[src/rtl/fp_mul_pkg.sv]
// Shared definitions for the multiplier output stage.
//   FP_EXP_MAX : all-ones single-precision exponent (infinity / NaN)
//   FLAG_*     : bit positions inside the 3-bit result flag vector
//   fp_entry_t : one buffered result, fixed-up data plus its flags
package fp_mul_pkg;

    localparam logic [7:0] FP_EXP_MAX = 8'hFF;

    localparam int unsigned FLAG_OVF  = 0;
    localparam int unsigned FLAG_UNF  = 1;
    localparam int unsigned FLAG_ZERO = 2;

    typedef struct packed {
        logic [31:0] data;
        logic [2:0]  flags;
    } fp_entry_t;

endpackage

[src/rtl/fp_fifo.sv]
// Generic synchronous FIFO of fp_entry_t with circular pointers and an
// occupancy counter.
// Ports:
//   clk, rst       : clock, synchronous active-high reset
//   push, wr_entry : write request and entry (ignored when full)
//   pop            : read request (ignored when empty)
//   rd_entry       : entry at the head (raw storage, not masked)
//   full, empty    : occupancy status
module fp_fifo
    import fp_mul_pkg::*;
#(
    parameter int unsigned DEPTH = 4
) (
    input  logic      clk,
    input  logic      rst,
    input  logic      push,
    input  fp_entry_t wr_entry,
    input  logic      pop,
    output fp_entry_t rd_entry,
    output logic      full,
    output logic      empty
);

    localparam int unsigned PTR_W = $clog2(DEPTH);
    localparam int unsigned CNT_W = PTR_W + 1;

    fp_entry_t          mem [DEPTH];
    logic [PTR_W-1:0]   wr_ptr;
    logic [PTR_W-1:0]   rd_ptr;
    logic [CNT_W-1:0]   count;
    logic               do_push;
    logic               do_pop;

    assign full     = (count == CNT_W'(DEPTH));
    assign empty    = (count == '0);
    assign do_push  = push && !full;
    assign do_pop   = pop && !empty;
    assign rd_entry = mem[rd_ptr];

    // Storage needs no reset; empty masks stale contents downstream.
    always_ff @(posedge clk) begin
        if (do_push) begin
            mem[wr_ptr] <= wr_entry;
        end
    end

    always_ff @(posedge clk) begin
        if (rst) begin
            wr_ptr <= '0;
            rd_ptr <= '0;
            count  <= '0;
        end else begin
            if (do_push) begin
                wr_ptr <= wr_ptr + PTR_W'(1);
            end
            if (do_pop) begin
                rd_ptr <= rd_ptr + PTR_W'(1);
            end
            if (do_push && !do_pop) begin
                count <= count + CNT_W'(1);
            end else if (do_pop && !do_push) begin
                count <= count - CNT_W'(1);
            end
        end
    end

endmodule

[src/rtl/fp_mul_post.sv]
// Output stage after the single-precision multiplier: applies exception
// fix-up (overflow -> signed infinity, underflow -> signed zero), buffers
// results in a FIFO and keeps saturating exception counters.
// Ports:
//   clk, rst                      : clock, synchronous active-high reset
//   in_valid/in_ready             : input handshake
//   in_result/in_overflow/in_underflow : raw multiplier output
//   out_valid/out_ready           : output handshake
//   out_data/out_flags            : head result and flags {zero,unf,ovf}
//   clr_count                     : synchronous clear of both counters
//   ovf_count/unf_count           : saturating exception counters
module fp_mul_post
    import fp_mul_pkg::*;
#(
    parameter int unsigned DEPTH = 4,
    parameter int unsigned CNT_W = 16
) (
    input  logic             clk,
    input  logic             rst,
    input  logic             in_valid,
    output logic             in_ready,
    input  logic [31:0]      in_result,
    input  logic             in_overflow,
    input  logic             in_underflow,
    output logic             out_valid,
    input  logic             out_ready,
    output logic [31:0]      out_data,
    output logic [2:0]       out_flags,
    input  logic             clr_count,
    output logic [CNT_W-1:0] ovf_count,
    output logic [CNT_W-1:0] unf_count
);

    fp_entry_t fix_entry;
    fp_entry_t head_entry;
    logic      push;
    logic      pop;
    logic      full;
    logic      empty;

    // Overflow takes precedence so an illegal double flag yields infinity.
    always_comb begin
        fix_entry = '0;
        if (in_overflow) begin
            fix_entry.data            = {in_result[31], FP_EXP_MAX, 23'h0};
            fix_entry.flags[FLAG_OVF] = 1'b1;
        end else if (in_underflow) begin
            fix_entry.data            = {in_result[31], 31'h0};
            fix_entry.flags[FLAG_UNF] = 1'b1;
        end else begin
            fix_entry.data = in_result;
        end
        fix_entry.flags[FLAG_ZERO] = (fix_entry.data[30:0] == '0);
    end

    assign in_ready  = !full;
    assign push      = in_valid && in_ready;
    assign out_valid = !empty;
    assign pop       = out_valid && out_ready;
    assign out_data  = out_valid ? head_entry.data  : '0;
    assign out_flags = out_valid ? head_entry.flags : '0;

    fp_fifo #(
        .DEPTH (DEPTH)
    ) u_fifo (
        .clk      (clk),
        .rst      (rst),
        .push     (push),
        .wr_entry (fix_entry),
        .pop      (pop),
        .rd_entry (head_entry),
        .full     (full),
        .empty    (empty)
    );

    always_ff @(posedge clk) begin
        if (rst || clr_count) begin
            ovf_count <= '0;
            unf_count <= '0;
        end else if (push) begin
            if (fix_entry.flags[FLAG_OVF] && (ovf_count != '1)) begin
                ovf_count <= ovf_count + CNT_W'(1);
            end
            if (fix_entry.flags[FLAG_UNF] && (unf_count != '1)) begin
                unf_count <= unf_count + CNT_W'(1);
            end
        end
    end

endmodule

[config.mk]
export PLATFORM = asap7
export DESIGN_NAME = fp_mul_post
export DESIGN_NICKNAME = d
export VERILOG_FILES = /design/src/rtl/fp_mul_pkg.sv /design/src/rtl/fp_fifo.sv /design/src/rtl/fp_mul_post.sv
export SDC_FILE = /design/constraint.sdc
export NUM_CORES = 1
export LEC_CHECK = 0
export ABC_AREA = 1
export BUFFER_PORTS_ARGS = -buffer_cell BUFx4_ASAP7_75t_R
export CAP_MARGIN = 0
export CELL_PAD_IN_SITES_DETAIL_PLACEMENT = 1
export CELL_PAD_IN_SITES_GLOBAL_PLACEMENT = 1
export CORE_MARGIN = 1
export CORE_UTILIZATION = 42
export CORNER = WC
export DETAILED_ROUTE_END_ITERATION = 16
export HOLD_SLACK_MARGIN = 5.0
export PLACE_DENSITY = 0.74
export SYNTH_ARGS = -nofsm -noshare
export SYNTH_HDL_FRONTEND = slang
export SYNTH_SLANG_ARGS = --single-unit
[constraint.sdc]
# times in ps, capacitances in fF
create_clock -name clk -period 380 [get_ports clk]
set_input_delay 114 -clock clk [delete_from_list [all_inputs] [get_ports clk]]
set_output_delay 114 -clock clk [all_outputs]
set_load 5 [all_outputs]
# ---- After elaboration in Yosys (flattened, before gate mapping)
# Memories as Yosys holds them, arrays and structs flattened. A register that Yosys moved wholly into a read port is not among the register bits.
# Cells that the tools add are included.
dict set report totals {
  in_bits 39
  memories 1
  out_inout_bits 69
  regBits 39
  ramBits 140
}
# memory words word_bits read_ports rd_clocked_by_memory_dff wr line_no
set mem_list {}
lappend mem_list {u_fifo.mem 4 35 1 1 1 fp_fifo.sv:27} ;# fp_entry_t mem [DEPTH];
dict set report op_classes {
  n_reduce_logical 18
  mux 13
  eq_ne 3
  addsub 6
}
# cell n
set ops {}
lappend ops {{two-way mux 31 bit} 2}
lappend ops {{adder 16 x 1 -> 16 bit (second input constant)} 2}
lappend ops {{two-way mux 32 bit} 1}
lappend ops {{inequality test 16 bit (second input constant)} 2}
lappend ops {{zero test 31 bit} 1}
lappend ops {{two-way mux 3 bit} 3}
lappend ops {{logical AND 1 bit} 8}
lappend ops {{two-way mux 1 bit} 5}
lappend ops {{adder 2 x 1 -> 2 bit (second input constant)} 2}
lappend ops {{zero test 1 bit} 4}
lappend ops {{two-way mux 2 bit} 2}
lappend ops {{AND reduction 2 bit} 2}
lappend ops {{adder 3 x 1 -> 3 bit (second input constant)} 1}
lappend ops {{== test 3 bit (second input constant)} 1}
lappend ops {{zero test 3 bit} 1}
lappend ops {{subtractor 3 x 1 -> 3 bit (second input constant)} 1}
lappend ops {{nonzero test 2 bit} 1}
lappend ops {{logical OR 1 bit} 1}

# ---- Depth between registers and ports, before layout
# Gate-level depths: netlist of the first run.
dict set report depth {
  ltp_word 8
  depth_mapped 10
  ltp_nobuf 10
}

# ---- Hierarchy
# A second synthesis of the first run with hierarchy kept.
dict set report unflattened {
  hier_cells 1060
  hier_area_um2 134.573
}
# module instances area_each_um2 cells_each
set modules_own_cells {}
lappend modules_own_cells {fp_fifo 1 94.318 705}
lappend modules_own_cells {fp_mul_post 1 40.255 355}

# ---- Least setup slack after synthesis of the first run
# No wires, ideal clock.
dict set report synth_path {
  kind {flip-flop to flip-flop}
  start {register u_fifo.count[0]}
  end {register unf_count[6]}
  slack_ps -57.5
  synth_period_minus_slack_ps 437.5
  path_buffers 1
  arrival_time_ps 409.4
  setup_ps 28.1
  path_stages_with_launch 10
  t_required_ps 351.9
  cell_sequence {DFFHQNx1 > NAND2x2 > OA21x2 > BUFx6f > NAND2x1 > INVx1 > OAI21x1 > INVx4 > NAND2x1 > AND2x2}
}
dict set report synth_via {
  elab_chain_cells 4
}
# element line_no
set synth_rtl {}
lappend synth_rtl {{from (decl)} fp_fifo.sv:30} ;# logic [CNT_W-1:0] count;
lappend synth_rtl {{from (signal assigned)} fp_fifo.sv:60} ;# count <= count + CNT_W'(1);
lappend synth_rtl {{from (signal assigned)} fp_fifo.sv:62} ;# count <= count - CNT_W'(1);
lappend synth_rtl {{== test 3 bit} fp_fifo.sv:34} ;# assign full = (count == CNT_W'(DEPTH));
lappend synth_rtl {{zero test 1 bit} fp_mul_post.sv:56} ;# assign in_ready = !full;
lappend synth_rtl {{logical AND 1 bit} fp_mul_post.sv:57} ;# assign push = in_valid && in_ready;
lappend synth_rtl {{AND reduction 2 bit (no source line)} -}
lappend synth_rtl {{to (signal assigned)} fp_mul_post.sv:85} ;# unf_count <= unf_count + CNT_W'(1);
lappend synth_rtl {{to (decl)} fp_mul_post.sv:31} ;# output logic [CNT_W-1:0] unf_count
# No other way between the ends.
# A chain may end at the register's enable or synchronous reset.

==> results of run 1 <==
==> repair_timing <==
| item | 4_1_cts | 5_1_grt |
|---|---|---|
| setup buffers | 61 | 52 |
| hold endpoints to repair | 0 | 0 |
| setup endpoints to repair | 243 | 248 |
| pin swaps | 21 | 38 |
| cloned | 10 | 19 |
| resized for setup | 254 | 159 |
==> report_power, final <==
part | internal, mW | switching (mW)
registers | 0.668 | 0.0986
logic | 0.340 | 0.305
clock network | 0.255 | 0.179
==> state kept, by name, indices dropped and copies added, names as in the netlist, named ones only <==
name	cells
u_fifo.mem	140
u_fifo.count	3
u_fifo.wr_ptr	2
unf_count	16
ovf_count	16
u_fifo.rd_ptr	2
==> final cells by class <==
class                           instances  share of cell area [%]
Clock buffer                           23                   2.945
Tap cell                              130                   2.021
Multi-Input combinational cell        697                   38.54
Timing Repair inverter                  4                  0.2409
Sequential cell                       181                   28.16
Inverter                               98                   2.883
Timing Repair Buffer                  388                   24.67
Clock inverter                          8                  0.5440
==> final timing paths <==
path | to | slack (ps)
max | out_flags[2] | -205
min | u_fifo.count[1] | 14
max reg2reg | ovf_count[14] | -114
min reg2reg | u_fifo.mem[3][9] | 75
==> cells by family (layout without fill, tap and decap cells) <==
logic type	count (synthesis)	after routing	synth area share (%)
AOI/OAI and AO/OA	403	403	30.87
xor gates and xnor gates	11	11	1.337
DFF	181	181	40.01
and+or+nand+nor	283	283	20.03
buffers and inverters	171	521	7.748
==> worst max-delay path, stage by stage, from the launching register on <==
cell	delay (ps)
DFFHQNx3	121
BUFx12f	45
BUFx12f	32
AO21x1	34
AO21x1	38
AOI21x1	30
BUFx6f	39
==> metrics by stage <==
stage	util, %	instance area (um^2)	setup TNS, ps	hold WS (ps)	total power, mW
5_1_grt	60.54	187.6	-26230	5.713	1.898
4_1_cts	56.73	175.8	-19041	10.73	1.797
3_3_place_gp	50.34	156.0	-9231	74.45	1.299
2_1_floorplan	-	137.0	-6890	72.67	1.185
6_report	60.54	187.6	-23199	13.60	1.850
3_5_place_dp	50.34	156.0	-10039	75.37	1.307
==> routing by layer <==
layer | track usage, % | share of wire [%] | up-vias
M1 | - | - | 4180
M2 | 22.52 | 37 | 6017
M3 | 22.48 | 53 | 509
M4 | 2.781 | 7.8 | 93
M5 | 1.979 | 2.3 | 0
M6 | 0 | 0 | 0
M7 | 0 | 0 | -
==> cells in the final DEF (no fill, tap or decap), types with 3 or more instances in the layout <==
master and count:
OR3x1 81, BUFx6f 121, AND2x2 14, BUFx24 4, INVx6 7, NAND2x1 42
BUFx12f 37, OAI21x1 102, DFFHQNx1 179, AO21x1 215, BUFx3 32, NAND3x1 4
BUFx4f 11, AOI21x1 70, NOR2x1 48, XOR2x2 11, NOR3x1 5, OA21x2 13
BUFx4 43, INVx3 12, AOI211x1 3, INVx4 6, BUFx10 18, AND3x1 20
INVx1 53, BUFx2 145, INVx5 3, INVx2 27, NAND2x2 18, NOR2x2 45
==> results.md, run 1 <==
* Status: finished with violations
* Violated checks: setup timing
* # port buffers at approximately 110
* CTS Buf Count at 17
* Register area at around 53 um^2
* Commonest cells in the netlist: AO21x1 (215), DFFHQNx1 (181), OAI21x1 (102), INVx1 (90), NOR2x1 (88)
* Final antenna-violating net count at 0
* Cell with the most instances after synthesis: AO21x1
* Vias per cell at 7.063
* Final Net Count at approximately 1400
* Drt total wl at 3837 um
* Unique masters post-synth at 25
* Initial Utilization at between 40% and 50%
* Clock skew at between 9 and 10 ps
* Final Wtd Congestion at about 0.54
* Mapped cell area at between 100 and 150 um^2
* First-pass GRT wire length at 5100 um
* Slew HR at 59.94%
* Num ports at between 100 and 150
* R2r startpoint: u_fifo.count[0]
* Worst R2R Path Depth at 12
* Clock Latency Late Sink at ~130 ps
* Die area at approximately 390 um^2
* Top cell type's share of synthesized area at approximately two fifths
* CP endpoint kind: output port
* Fraction of layout cells with a size suffix above 1 at about two fifths
* Synth area leaders: DFFHQNx1 (40%), AO21x1 (14%), OAI21x1 (9.0%)
* WS Path Type: register to output port
* Max clock buf depth at 2
* Max-cap violations at 0
* Post-route minimum period at 584.9 ps
* Cell taking the most area after synthesis: DFFHQNx1
* Inserted Diodes at 0
* Setup crit start kind: register
* Yosys warns at 1
* Fill cells at 2134
* RSZ-0062 raised after global routing: true
* P_leak at slightly above 3000 nW
* Residual DRC count at 0
* Vias in the first global route at around 10000
* M2 wire length at around 1400 um
* Syn avg cell area at around 0.13 um^2
* TritonCTS Sinks at roughly 180
* Largest net degree at the start of global routing at 36
* Crit Path Max Fanout at 10
* Synth Net Count at approximately 1100
* PD cells at 9861 nW/um^2
* Worst vdd ir at 0.003474 V
* Mapped Cells at 1049
* Initial DRC Count at 186
* Drt wl/cell at 2.509 um
* Hold Path Class: input port to register
* Die Width at 19.72 um
* Worst-Margin Slew at 128.2 ps
* Final setup viols at ~250
* Final non-filler cell total at 1529
* Yosys reg bits at around 180
* CTS clk-pin slew, worst paths at about 29 ps
* Die Height at approximately 20 um
* Max frequency at 1.710 GHz
* DR pass1 iterations at 3
* Final Hold Viols at 0
* WP data required at roughly 270 ps
* CTS root buf: BUFx4
* Routed wl M4 at slightly below 300 um
* Cell count after placement at 1361
* H-tree depth reported by CTS at 4
* FFs w/ async S/R, synth at 0%
* CP arrival at around 470 ps
* Register area share after synthesis at between 40% and 50%
* CTS tree: built
* Hold_sp: rst
* Layout area overhead at 42.23%
* # hold bufs at CTS at 0
* Final Cycle Share at 153.9%
* Max-slew violation count at 0
* Wire length on M3 at 2033 um
* Total gr overflow at 0
* Vias after detailed routing at 10800
* Multi-input logic area at between 70 and 80 um^2
* Global-route usage over all layers at slightly above 10%
* Dpl hpwl at about 2100 um
* PnR worst setup slack at -204.9 ps
* Placement Setup Slack at -67.85 ps
* Hold Crit Depth at 2
* Synth Flop Type: DFFHQNx1
* Core area at 309.9 um^2
* Core Rows at 65
No activity file was read; power rests on OpenSTA's default activity.
==> run 2, diff against run 1 <==
--- a/config.mk
+++ b/config.mk
@@ -16,6 +16,7 @@
 export DETAILED_ROUTE_END_ITERATION = 16
 export HOLD_SLACK_MARGIN = 5.0
 export PLACE_DENSITY = 0.74
+export SKIP_LAST_GASP = 1
 export SYNTH_ARGS = -nofsm -noshare
 export SYNTH_HDL_FRONTEND = slang
 export SYNTH_SLANG_ARGS = --single-unit
==> results.md, run 2 (synthesis results as in run 1) <==
* Total gr overflow at 0
* Drt wl/cell at approximately 2.2 um
* Clock Latency Late Sink at ~130 ps
* CTS Buf Count at 17
* Core area at a little over 300 um^2
* Hold_sp: rst
* Vias per cell at 6.950
* # port buffers at approximately 110
* Final Wtd Congestion at around 0.54
* Register-to-register setup slack at -94 ps
* Pwr Total at between 1.5 and 2 mW
* Hold Path Sink: u_fifo.count[1]
* CTS root buf: BUFx4
* Die Width at roughly 20 um
* Inserted Diodes at 0
* Max frequency at roughly 1.7 GHz
* TNS Setup at -22215 ps
* Hold Crit Depth at 2
* CP endpoint kind: output port
* Hold Slack at 13.46 ps
* Initial Utilization at between 40 and 50%
* Commonest non-fill, non-tap cell in the layout: AO21x1
* Layout area overhead at 32.92%
* TritonCTS Sinks at 181
* Final Net Count at ~1400
* PnR worst setup slack at -196.1 ps
* CP arrival at approximately 460 ps
* Register area at approximately 53 um^2
* CTS clk-pin slew, worst paths at between 20 and 30 ps
* Max clock buf depth at 2
* Max-cap violations at 0
* First-pass GRT wire length at 5082 um
* Multi-input logic area at just over 70 um^2
* RSZ-0062 raised after global routing: true
* Initial DRC Count at 170
* H-tree depth reported by CTS at 4
* Reg with most FFs: u_fifo.mem
* PD cells at 10210 nW/um^2
* Dpl hpwl at between 2000 and 2500 um
* Largest net degree at the start of global routing at 36
* Fraction of layout cells with a size suffix above 1 at about 36%
* Residual DRC count at 0
* Most frequent cells in the layout: AO21x1 (215), DFFHQNx1 (179), BUFx2 (128), OAI21x1 (102), BUFx6f (92)
* Vias in the first global route at approximately 10000
* Post-route minimum period at about 580 ps
* Largest registers: u_fifo.mem x140, ovf_count x16, unf_count x16
* Hold Path Class: input port to register
* Die area at approximately 390 um^2
* Drt total wl at 3242 um
* Max FFs per register at 140
* WS Path Type: register to output port
* Status: finished with violations
* Global-route usage over all layers at 10.28%
* Die Height at 19.72 um
* Fill cells at around 2200
* R2r startpoint: u_fifo.count[0]
* Core Rows at between 60 and 70
* Final setup viols at 247
* Final Cycle Share at 151.6%
* Slew HR at around 63%
* Worst-Margin Slew at between 100 and 150 ps
* Final antenna-violating net count at 0
* Setup crit start kind: register
* Worst R2R Path Depth at 11
* Worst vdd ir at roughly 0.0035 V
* Vias after detailed routing at 10190
* DR pass1 iterations at 4
* Worst r2r dst: u_fifo.mem[1][19]
* CTS tree: built
* Clock skew at roughly 9.3 ps
* Max-slew violation count at 0
* WP data required at 266 ps
* Crit Path Max Fanout at 9
* Violated checks: setup timing
* Final Hold Viols at 0
* Num ports at around 110
* P_leak at approximately 2700 nW
## run 2: timing repair
item                                    in CTS  in global routing
endpoints found under the setup margin     243                248
setup buffers                               61                  5
pin swaps                                   11                  5
hold buffers                                 0                  0
cloned                                      10                  0
gates resized for setup                    225                 15
## run 2: power breakdown
part	switching [mW]	internal [mW]	leakage [nW]
combinational	0.287	0.306	2050
clock	0.178	0.255	132
sequential	0.0914	0.668	516
## run 2: critical path: stages, from the launching register on
cell	delay (ps)
DFFHQNx3	120
BUFx12f	45
BUFx12f	31
AO21x1	32
AO21x1	35
AOI21x1	28
BUFx6f	38
## run 2: area by class of cell
type / count / area share (%)
well taps: 130 / 2.162
repair inverters: 3 / 0.1663
inverters: 98 / 3.010
clock buffers: 23 / 3.152
multi-input cells: 697 / 40.27
flip-flops and latches: 181 / 30.13
clock inverters: 8 / 0.5821
repair buffers: 326 / 20.53
## run 2: how the worst max path moves through the flow
stage                  endpoint  slack [ps]  depth (start not counted)
2_1_floorplan      unf_count[6]         -52                          8
3_3_place_gp   u_fifo.mem[0][2]         -66                         11
3_5_place_dp   u_fifo.mem[0][2]         -68                         10
4_1_cts            out_flags[2]        -197                          5
5_1_grt            out_flags[2]        -210                          6
6_report            out_data[2]        -196                          6
## run 2: routing by layer
layer | global-route usage [%] | wire [um] | share of wire, %
M5 | 1.968 | 71 | 2.2
M6 | 0 | 0 | 0
M3 | 22.37 | 1668 | 51
M7 | 0 | 0 | 0
M2 | 22.48 | 1284 | 40
M4 | 2.771 | 218 | 6.7
## run 2: per-stage QoR
step / util [%] / cells / setup slack [ps] / cell area [um^2]
floorplan: - / 1049 / -51.83 / 137.0
global placement: 50.34 / 1361 / -65.74 / 156.0
detailed placement: 50.34 / 1361 / -67.85 / 156.0
CTS: 56.34 / 1463 / -197.0 / 174.6
global route: 56.57 / 1466 / -209.6 / 175.3
finish: 56.57 / 1466 / -196.1 / 175.3
==> run 3, diff against run 2 <==
--- a/config.mk
+++ b/config.mk
@@ -11,11 +11,11 @@
 export CELL_PAD_IN_SITES_DETAIL_PLACEMENT = 1
 export CELL_PAD_IN_SITES_GLOBAL_PLACEMENT = 1
 export CORE_MARGIN = 1
-export CORE_UTILIZATION = 42
+export CORE_UTILIZATION = 47
 export CORNER = WC
 export DETAILED_ROUTE_END_ITERATION = 16
 export HOLD_SLACK_MARGIN = 5.0
-export PLACE_DENSITY = 0.74
+export PLACE_DENSITY = 0.78
 export SKIP_LAST_GASP = 1
 export SYNTH_ARGS = -nofsm -noshare
 export SYNTH_HDL_FRONTEND = slang
==> constraint.sdc (replaced) <==
# times in ps, capacitances in fF
create_clock -name clk -period 540 [get_ports clk]
set_input_delay 162 -clock clk [delete_from_list [all_inputs] [get_ports clk]]
set_output_delay 162 -clock clk [all_outputs]
set_load 5 [all_outputs]
==> results.md, run 3 (synthesis results as in run 1) <==
* Status: finished with violations
* Violated checks: setup timing
* First-pass GRT wire length at 4543 um
* # hold bufs at CTS at 0
* Worst-Margin Slew at 200.5 ps
* Wire length on M3 at around 1400 um
* Most frequent cells in the layout: AO21x1 (215), DFFHQNx1 (179), OAI21x1 (102), BUFx4 (100), NOR2x1 (88)
* Die Width at approximately 19 um
* Crit path max-delay family: flip-flops
* Setup crit start kind: register
* R2r startpoint: u_fifo.count[1]
* # port buffers at approximately 110
* Commonest non-fill, non-tap cell in the layout: AO21x1
* Max FFs per register at 140
* Vias in the first global route at just over 9000
* Initial DRC Count at 169
* CTS root buf: BUFx4
* TNS Setup at -3090 ps
* Core Rows at 61
* CP max stage cell: DFFHQNx3
* Fraction of layout cells with a size suffix above 1 at 22.59%
* Vias after detailed routing at 9263
* Max frequency at 1.561 GHz
* Core area at ~270 um^2
* Dpl hpwl at roughly 2000 um
* Final setup viols at 36
* Final antenna-violating net count at 0
* WP data required at roughly 380 ps
* Final Wtd Congestion at ~0.54
* P_leak at 2039 nW
* Register-to-register setup slack at 30 ps
* Inserted Diodes at 0
* Die Height at roughly 19 um
* PD cells at between 7000 and 8000 nW/um^2
* CTS tree: built
* Placement Setup Slack at between 20 and 25 ps
* Num ports at around 110
* Drt total wl at approximately 2800 um
* Final Cycle Share at 118.7%
* Largest net degree at the start of global routing at 42
* WS Path Type: register to output port
* Post-route minimum period at roughly 640 ps
* Total gr overflow at 0
* CTS clk-pin slew, worst paths at approximately 27 ps
* Worst-path cell chain: INVx6 -> BUFx12f -> AO21x1 -> AO21x1 -> AOI21x1 -> BUFx4
* Worst path max stage delay at roughly 140 ps
* Final Hold Viols at 0
* TritonCTS Sinks at around 180
* RSZ-0062 raised after global routing: true
* Max clock buf depth at 2
* Clock skew at between 9 and 10 ps
* Max-cap violations at 0
* DR pass1 iterations at 4
* Bufs and invs on worst path at 3
* Initial Utilization at between 40% and 50%
* Routed wl M4 at 214 um
* PnR worst setup slack at -100.8 ps
* Slew HR at approximately 37%
* Layout area overhead at 16.27%
* Residual DRC count at 0
* H-tree depth reported by CTS at 4
* Largest registers: u_fifo.mem x140, ovf_count x16, unf_count x16
* CP arrival at roughly 480 ps
* Die area at between 300 and 400 um^2
* Hold_sp: rst
* Clock Latency Late Sink at approximately 130 ps
* Hold Path Class: input port to register
* Drt wl/cell at approximately 2.2 um
* Reg with most FFs: u_fifo.mem
* CP endpoint kind: output port
* DR top layer: M5
* CTS Buf Count at 17
* M2 wire length at ~1100 um
* Worst vdd ir at around 0.0043 V
* Critical Path Most Common Cell: AO21x1
* Vias per cell at approximately 7.2
* Fill cells at 1917
* Max-slew violation count at 0
* Final Core Density at between 50% and 60%
* Global-route usage over all layers at about a tenth
* Final Net Count at between 1000 and 1500
* Crit Path Max Fanout at 22
==> run 3: repair_timing <==
| item | CTS | global route |
|---|---|---|
| resized for setup | 24 | 26 |
| setup buffers | 8 | 3 |
| pin swaps | 2 | 1 |
| cloned | 1 | 0 |
| endpoints found under the setup margin | 37 | 88 |
==> run 3: final cells by class <==
class / count / area, um^2 / area share, %
well taps: 122 / 3.558 / 2.320
inverters: 98 / 4.593 / 2.995
repair buffers: 165 / 17.29 / 11.27
clock inverters: 9 / 1.341 / 0.8746
flip-flops and latches: 181 / 52.82 / 34.44
multi-input cells: 697 / 68.96 / 44.97
clock buffers: 23 / 4.797 / 3.128
==> run 3: power by group <==
group	switching [mW]	leakage (nW)	total, mW	internal [mW]
registers	0.0613	516	0.532	0.470
logic	0.184	1410	0.359	0.173
clock network	0.123	116	0.278	0.155
==> run 3: stage by stage <==
step | cell area (um^2) | power (mW) | hold WS [ps] | std cells
floorplan | 131.9 | 0.8073 | 72.68 | 1049
finish | 153.4 | 1.169 | 60.72 | 1295
CTS | 152.4 | 1.166 | 58.92 | 1294
global placement | 145.1 | 0.8811 | 74.46 | 1253
detailed placement | 145.1 | 0.8858 | 75.22 | 1253
global route | 153.4 | 1.204 | 54.74 | 1295
==> run 3: final timing paths <==
check | endpoint | cells past startpoint
setup / recovery | out_data[30] | 6
hold / removal | u_fifo.count[1] | 2
setup reg to reg | u_fifo.mem[2][25] | 9
hold reg to reg | u_fifo.mem[3][11] | 1
==> run 3: routing by layer <==
metal	vias up	global-route usage [%]
M5	0	2.117
M2	5087	22.79
M6	0	0
M3	382	21.43
M7	-	0
M4	68	2.474
M1	3726	-
